<file path="config.mk">
export PLATFORM = ihp-sg13g2
export DESIGN_NAME = cfg_mux_pipe
export DESIGN_NICKNAME = d
export VERILOG_FILES = /design/src/rtl/cfg_mux_pipe.sv
export SDC_FILE = /design/constraint.sdc
export NUM_CORES = 1
export LEC_CHECK = 0
export ABC_CLOCK_PERIOD_IN_PS = 1400
export BUFFER_PORTS_ARGS = -buffer_cell sg13g2_buf_4
export CORE_AREA = 18 18 118 121
export CTS_CLUSTER_DIAMETER = 80
export DETAILED_ROUTE_END_ITERATION = 10
export DIE_AREA = 0 0 136 139
export PLACE_DENSITY = 0.79
export SYNTH_ARGS = -nofsm -noshare
export SYNTH_HDL_FRONTEND = slang
export SYNTH_SLANG_ARGS = --single-unit
export TNS_END_PERCENT = 20
</file>
<file path="constraint.sdc">
create_clock -name clk -period 1.4 [get_ports clk]
set_input_delay 0.28 -clock clk [delete_from_list [all_inputs] [get_ports clk]]
set_output_delay 0.28 -clock clk [all_outputs]
set_load 0.1 [all_outputs]
</file>
<file path="src/rtl/cfg_mux_pipe.sv">
// cfg_mux_pipe: N_INPUTS:1 configurable input mux with a serially loaded selector and
// optional per-level pipeline registers in the binary mux tree.
//
// Optional feature macro: CFG_SHADOW_EN
//   defined   - the config chain is a shadow register; cfg_commit copies it into the
//               active selector, and samples keep flowing while the chain shifts.
//   undefined - the config chain is the active selector; samples offered while the
//               chain shifts are dropped, and cfg_commit is ignored.
//
// Every sample carries its own selector, valid and out-of-range flag down the tree, so
// reconfiguration never disturbs samples already in flight.
module cfg_mux_pipe #(
  parameter int unsigned N_INPUTS  = 44,
  parameter logic [31:0] STAGE_REG = 32'h15
) (
  input  logic                clk,
  input  logic                rst_n,
  input  logic [N_INPUTS-1:0] data_in,
  input  logic                in_valid,
  output logic                data_out,
  output logic                out_valid,
  output logic                sel_oor,
  input  logic                cfg_en,
  input  logic                cfg_in,
  output logic                cfg_out,
  input  logic                cfg_commit
);

  localparam int unsigned SEL_W = $clog2(N_INPUTS);
  // Input vector padded to a full power of two so every level halves cleanly.
  localparam int unsigned NP = 1 << SEL_W;
  localparam logic [SEL_W:0] NIn = (SEL_W + 1)'(N_INPUTS);

  // ---------------------------------------------------------------------------------------
  // Serial configuration chain (MSB shifted in first, MSB leaves on cfg_out)
  // ---------------------------------------------------------------------------------------
  logic [SEL_W-1:0] chain_q, chain_d;
  logic [SEL_W-1:0] sel_act;
  logic             accept;

  // Shift one bit in at the LSB; truncation drops the outgoing MSB.
  always_comb begin
    chain_d = chain_q;
    if (cfg_en) begin
      chain_d = SEL_W'({chain_q, cfg_in});
    end
  end

  // Chain register.
  always_ff @(posedge clk or negedge rst_n) begin
    if (!rst_n) begin
      chain_q <= '0;
    end else begin
      chain_q <= chain_d;
    end
  end

  assign cfg_out = chain_q[SEL_W-1];

`ifdef CFG_SHADOW_EN
  logic [SEL_W-1:0] active_q, active_d;

  // Commit takes the pre-shift chain value even when a shift happens on the same edge.
  always_comb begin
    active_d = active_q;
    if (cfg_commit) begin
      active_d = chain_q;
    end
  end

  // Active selector register, isolated from the shifting chain.
  always_ff @(posedge clk or negedge rst_n) begin
    if (!rst_n) begin
      active_q <= '0;
    end else begin
      active_q <= active_d;
    end
  end

  assign sel_act = active_q;
  assign accept  = in_valid;
`else
  // The chain is the live selector, so it is unstable while shifting: drop samples then.
  assign sel_act = chain_q;
  assign accept  = in_valid & ~cfg_en;

  logic unused_commit;
  assign unused_commit = cfg_commit;
`endif

  // ---------------------------------------------------------------------------------------
  // Mux tree. Index k is the input side of level k; index SEL_W is the tree output.
  // ---------------------------------------------------------------------------------------
  logic [NP-1:0]    lvl_data [SEL_W+1];
  logic [SEL_W-1:0] lvl_sel  [SEL_W+1];
  logic             lvl_vld  [SEL_W+1];
  logic             lvl_oor  [SEL_W+1];

  assign lvl_data[0] = NP'(data_in);
  assign lvl_sel[0]  = sel_act;
  assign lvl_vld[0]  = accept;
  assign lvl_oor[0]  = ({1'b0, sel_act} >= NIn);

  for (genvar k = 0; k < SEL_W; k++) begin : g_lvl
    localparam int unsigned Half = NP >> (k + 1);
    localparam logic [NP-1:0] Mask = {NP{1'b1}} >> (NP - Half);

    logic [NP-1:0] mux_data;

    // Selector bit SEL_W-1-k picks the upper or lower half of the live vector.
    always_comb begin
      mux_data = lvl_data[k];
      if (lvl_sel[k][SEL_W-1-k]) begin
        mux_data = lvl_data[k] >> Half;
      end
      mux_data = mux_data & Mask;
    end

    if (STAGE_REG[k]) begin : g_reg
      logic [NP-1:0]    data_q;
      logic [SEL_W-1:0] sel_q;
      logic             vld_q;
      logic             oor_q;

      // Valid advances every cycle; payload loads only with a valid sample and holds
      // otherwise.
      always_ff @(posedge clk or negedge rst_n) begin
        if (!rst_n) begin
          data_q <= '0;
          sel_q  <= '0;
          vld_q  <= 1'b0;
          oor_q  <= 1'b0;
        end else begin
          vld_q <= lvl_vld[k];
          if (lvl_vld[k]) begin
            data_q <= mux_data;
            sel_q  <= lvl_sel[k];
            oor_q  <= lvl_oor[k];
          end
        end
      end

      assign lvl_data[k+1] = data_q;
      assign lvl_sel[k+1]  = sel_q;
      assign lvl_vld[k+1]  = vld_q;
      assign lvl_oor[k+1]  = oor_q;
    end else begin : g_comb
      assign lvl_data[k+1] = mux_data;
      assign lvl_sel[k+1]  = lvl_sel[k];
      assign lvl_vld[k+1]  = lvl_vld[k];
      assign lvl_oor[k+1]  = lvl_oor[k];
    end
  end

  // ---------------------------------------------------------------------------------------
  // Outputs
  // ---------------------------------------------------------------------------------------
  // rst_n gating makes out_valid drop at the reset edge even in the zero-latency build.
  assign out_valid = lvl_vld[SEL_W] & rst_n;
  assign sel_oor   = out_valid & lvl_oor[SEL_W];
  assign data_out  = lvl_data[SEL_W][0] & ~lvl_oor[SEL_W];

  // Upper tree-output bits are always zero and the final selector is fully consumed.
  logic unused_tail;
  assign unused_tail = ^{lvl_data[SEL_W][NP-1:1], lvl_sel[SEL_W]};

endmodule

</file>
* Yosys cells after proc, flatten, opt, wreduce, memory -nomap -nowiden
Cells that the tools add are included.
W data, S select, Z words.
** Storage, ports and cells
- Flip-flop bits (word level) :: 63
- Bits of input ports :: 50
- Output and inout port bits :: 4
- Logic and storage cells :: 26
** Cells by class
- Magnitude comparators :: 1
- Multiplexer cells :: 6
- Bitwise operators :: 6
** Operator list (count)
- $mux W32 :: 1
- $mux W16 :: 1
- $mux W8 :: 1
- $ge A6 B6 Y1 const B :: 1
- $and A1 B1 Y1 :: 4
- $mux W4 :: 1
- $mux W2 :: 1
- $not A1 Y1 :: 2
- $mux W1 :: 1

* Longest topological paths before layout
- Depth in word-level cells :: 2
- Gate-level depth with buffers :: 6
- Gate-level depth less buffers :: 4

* Worst setup path after synthesis
No wires, ideal clock.
- Path type :: in2out
- Start point :: in rst_n
- End point :: out sel_oor
- Arrival time :: 1.086 ns
- Data required time :: 1.120 ns
- Setup slack :: 0.034 ns
- Stages :: 2
- Path buffers :: 0
- Cells stage by stage :: and2_1 and2_1
** On the way
- Word-level cells in the longest chain between the ends :: 2
** Ends and longest elaborated chain
- start: declaration :: RTL line 17 : input logic rst_n,
- $and A1 B1 Y1 :: RTL line 159 : assign out_valid = lvl_vld[SEL_W] & rst_n;
- $and A1 B1 Y1 :: RTL line 160 : assign sel_oor = out_valid & lvl_oor[SEL_W];
- end: declaration :: RTL line 22 : output logic sel_oor,
Every way passes these cells.

* Worst setup path after layout
- Start point :: reg g_lvl[4].g_reg.sel_q[0]
- End point :: out data_out
** On the way
- Word-level cells in the longest chain between the ends :: 2
** Ends and longest elaborated chain
- start: declaration :: RTL line 121 : logic [SEL_W-1:0] sel_q;
- start signal: assignment :: RTL line 137 : sel_q <= lvl_sel[k];
- $mux W1 :: RTL line 113 : if (lvl_sel[k][SEL_W-1-k]) begin
- $and A1 B1 Y1 :: RTL line 161 : assign data_out = lvl_data[SEL_W][0] & ~lvl_oor[SEL_W];
- end: declaration :: RTL line 20 : output logic data_out,
Every way passes these cells.

==> impl_metrics.toml <==
[outcome]
outcome = "finished with violations"
violations = "fanout limit"

[drt]
avgViaCountPerCell = 5.79
drtIter0Drc = 90
dr.pass1.iters = 4
wl_per_cell_microns = 23.7
drc = 0
antenna_left = 0
drt_wl_total_mm = 8.41
vias = 2055

[grt]
grt_pass1_wl_mm = 13.9
antenna_found_initial = 0
use_metal3_pct = 10.6
grt-busiest-layer = "Metal2"
metal4_usage_pct = 0
overflow = 0
grt_max_degree = 17
grtUsageTotal_pct = 6.65
grt_pass1_vias = 2193
grt_use_metal2_pct = 16.6

[critical_path]
arrival_ns = 0.88
worstPathBufferInverterCount = 1
crit_family = "buffers and inverters"
critical_path_class = "flip-flop to primary output"
slowest_stage = "buf_4"
cp_cell_sequence = "nand2b_1, a21oi_1, buf_4"
crit_required_ns = 1.12
cp-start-kind = "flip-flop"
end_kind = "primary output"
crit_fanout = 3
slowest_delay_ns = 0.19

[final_layout]
n_antenna_cell = 0
nNetsFinal = 406
drive_gt1_share_pct = 21.7
area_delta_synth_final_pct = 22.0

[yosys]
yosysSeqAreaShare_pct = 58.2
synth_seq_cells = 63
synth.distinct_cells = 17
synth_xor_area_share_pct = 0
synth-simple-area-share_pct = 12.2
synth_comb_area_leader = "multiplexers"
synth_compound_area_share_pct = 11.5
syn_inst = 270
syn_area_sq_um = 5300
synth.net_count = 320
muxShareOfSynthArea_pct = 12.7
postSynthAreaPerCell_sq_um = 19.6
synth_warnings = 1

[place]
port_buffers = 52
dp_slack_ns = 0.308
hpwl_mm = 6.79
place_congestion = 0.535

[floorplanning]
die_h_microns = 139
die_x_microns = 136
tap_cells = 0
initial_utilization_pct = 52.3
dieArea_sq_um = 18900
core_area_sq_um = 10100
io_pins = 54
rows = 27

[sta]
setup_ws_ns = 0.239
relSlewSlack_pct = 88.1
period_needed_ns = 1.16
finalHoldViolCount = 0
finalMaxSlewViolations = 0
rsz0062_at_grt = "false"
skew_ns = 0.00778
finalCritPeriodShare_pct = 83.0
drv_fanout = 1
finalSetupTns_ns = 0
max_freq_mhz = 861
setup_violations = 0
worst_slew_pin_slew_ns = 0.298

[clocking]
cts_tree = "done"
cts_buffers = 17
cts_resized = 0
post-cts-setup-buffers = 0
clockBufferDepth = 2
clk_latency_ns = 0.33
hold_buffers = 0
clock-root-buffer = "buf_4"
cts.sinks = 63
clkTransAtPathRegs_ns = 0.03
htreeDepth = 4

[hold_path]
worstHoldPathType = "primary input to flip-flop"

[power_and_ir_drop]
power.density_nw_per_um2 = 869
peakVddDrop_uv = 5710
power_leakage_nw = 279

[job]
drv_cap = 0
tightest hold or removal path: cells and delay by family:
family,cells,cell delay (ns)
buffers and inverters,1,0.06
AND/OR/NAND/NOR,1,0.03
AO/OA/AOI/OAI,1,0.05
cells by family (layout without fill, tap and decap cells):
kind of cell / after synthesis / after routing
AND/OR/NAND/NOR: 78 / 78
multiplexers: 37 / 37
flip-flops: 63 / 63
buffers and inverters: 27 / 112
AO/OA/AOI/OAI: 65 / 65
synthesized netlist by cell type:
cell type  number  share of area (%)
buf_4           3               0.82
a22oi_1        10                2.0
a21oi_1        14                2.4
dfrbpq_1       63                 58
nor2b_1        14                2.4
inv_2           1               0.14
mux2_1         37                 13
nand3_1         2               0.34
nand2b_1       21                3.6
buf_2           3               0.51
inv_1           9               0.92
buf_1           6               0.82
nand2b_2        1               0.27
nand2_1        37                5.1
o21ai_1        41                7.0
buf_8           5                2.2
and2_1          3               0.51
layout by cell type, fill, tap and decap left out:
master    synthesis  final
a22oi_1          10     10
dfrbpq_1         63     63
inv_1             9     10
nand2b_1         21     21
nor2b_1          14     14
o21ai_1          41     41
buf_4             3     54
buf_8             5     16
buf_1             6     26
nand2b_2          1      1
nand3_1           2      2
mux2_1           37     37
a21oi_1          14     14
inv_2             1      1
nand2_1          37     37
and2_1            3      3
buf_2             3      5
power by group:
group          switching, mW  internal [mW]
Combinational          0.476          0.550
Sequential             0.205           3.07
Clock                  0.461          0.860
Total                   1.14           4.48
sequential cells by signal, indices dropped and copies added (netlist names):
| signal | flops |
|---|---|
| g_lvl.g_reg.sel_q | 9 |
| chain_q | 6 |
| g_lvl.g_reg.oor_q | 3 |
| g_lvl.g_reg.vld_q | 3 |
| g_lvl.g_reg.data_q | 42 |
worst paths after layout:
path | start | end | slack (ns) | cells past startpoint
min in group asynchronous | rst_n | g_lvl[4].g_reg.sel_q[0]$_DFFE_PN0P_ | 0.16 | 1
max in group asynchronous | rst_n | g_lvl[0].g_reg.data_q[19]$_DFFE_PN0P_ | 0.69 | 4
setup / recovery | g_lvl[4].g_reg.sel_q[0]$_DFFE_PN0P_ | data_out | 0.24 | 3
hold / removal | data_in[15] | g_lvl[0].g_reg.data_q[15]$_DFFE_PN0P_ | 0.12 | 3
setup reg to reg | g_lvl[0].g_reg.sel_q[4]$_DFFE_PN0P_ | g_lvl[2].g_reg.data_q[6]$_DFFE_PN0P_ | 0.43 | 4
hold reg to reg | g_lvl[2].g_reg.vld_q$_DFF_PN0_ | g_lvl[4].g_reg.vld_q$_DFF_PN0_ | 0.27 | 0
area by class of cell:
type,count,area (sq um)
inverters,10,56.2
clock inverters,1,5.44
flip-flops and latches,63,3090
multi-input cells,180,1930
fillers,481,3670
repair buffers,84,1000
clock buffers,17,392
layer usage:
metal	share of wire [%]	wire, microns
Metal2	55	4600
Metal3	44	3710
Metal4	1.2	101
Metal5	0	0
per-stage QoR:
| stage | utilization [%] | cell area (sq um) | hold WS (ns) | total power, mW | instances |
|---|---|---|---|---|---|
| final | 63.8 | 6470 | 0.123 | 5.62 | 355 |
| after global routing | 63.8 | 6470 | 0.0962 | 5.88 | 355 |
| after CTS | 63.8 | 6470 | 0.112 | 5.66 | 355 |
| after detailed placement | 59.9 | 6070 | 0.270 | 4.34 | 337 |
| after global placement | 59.9 | 6070 | 0.268 | 4.29 | 337 |
| after floorplan | - | 5300 | 0.240 | 4.03 | 270 |
(Power assumes the default switching activity.)
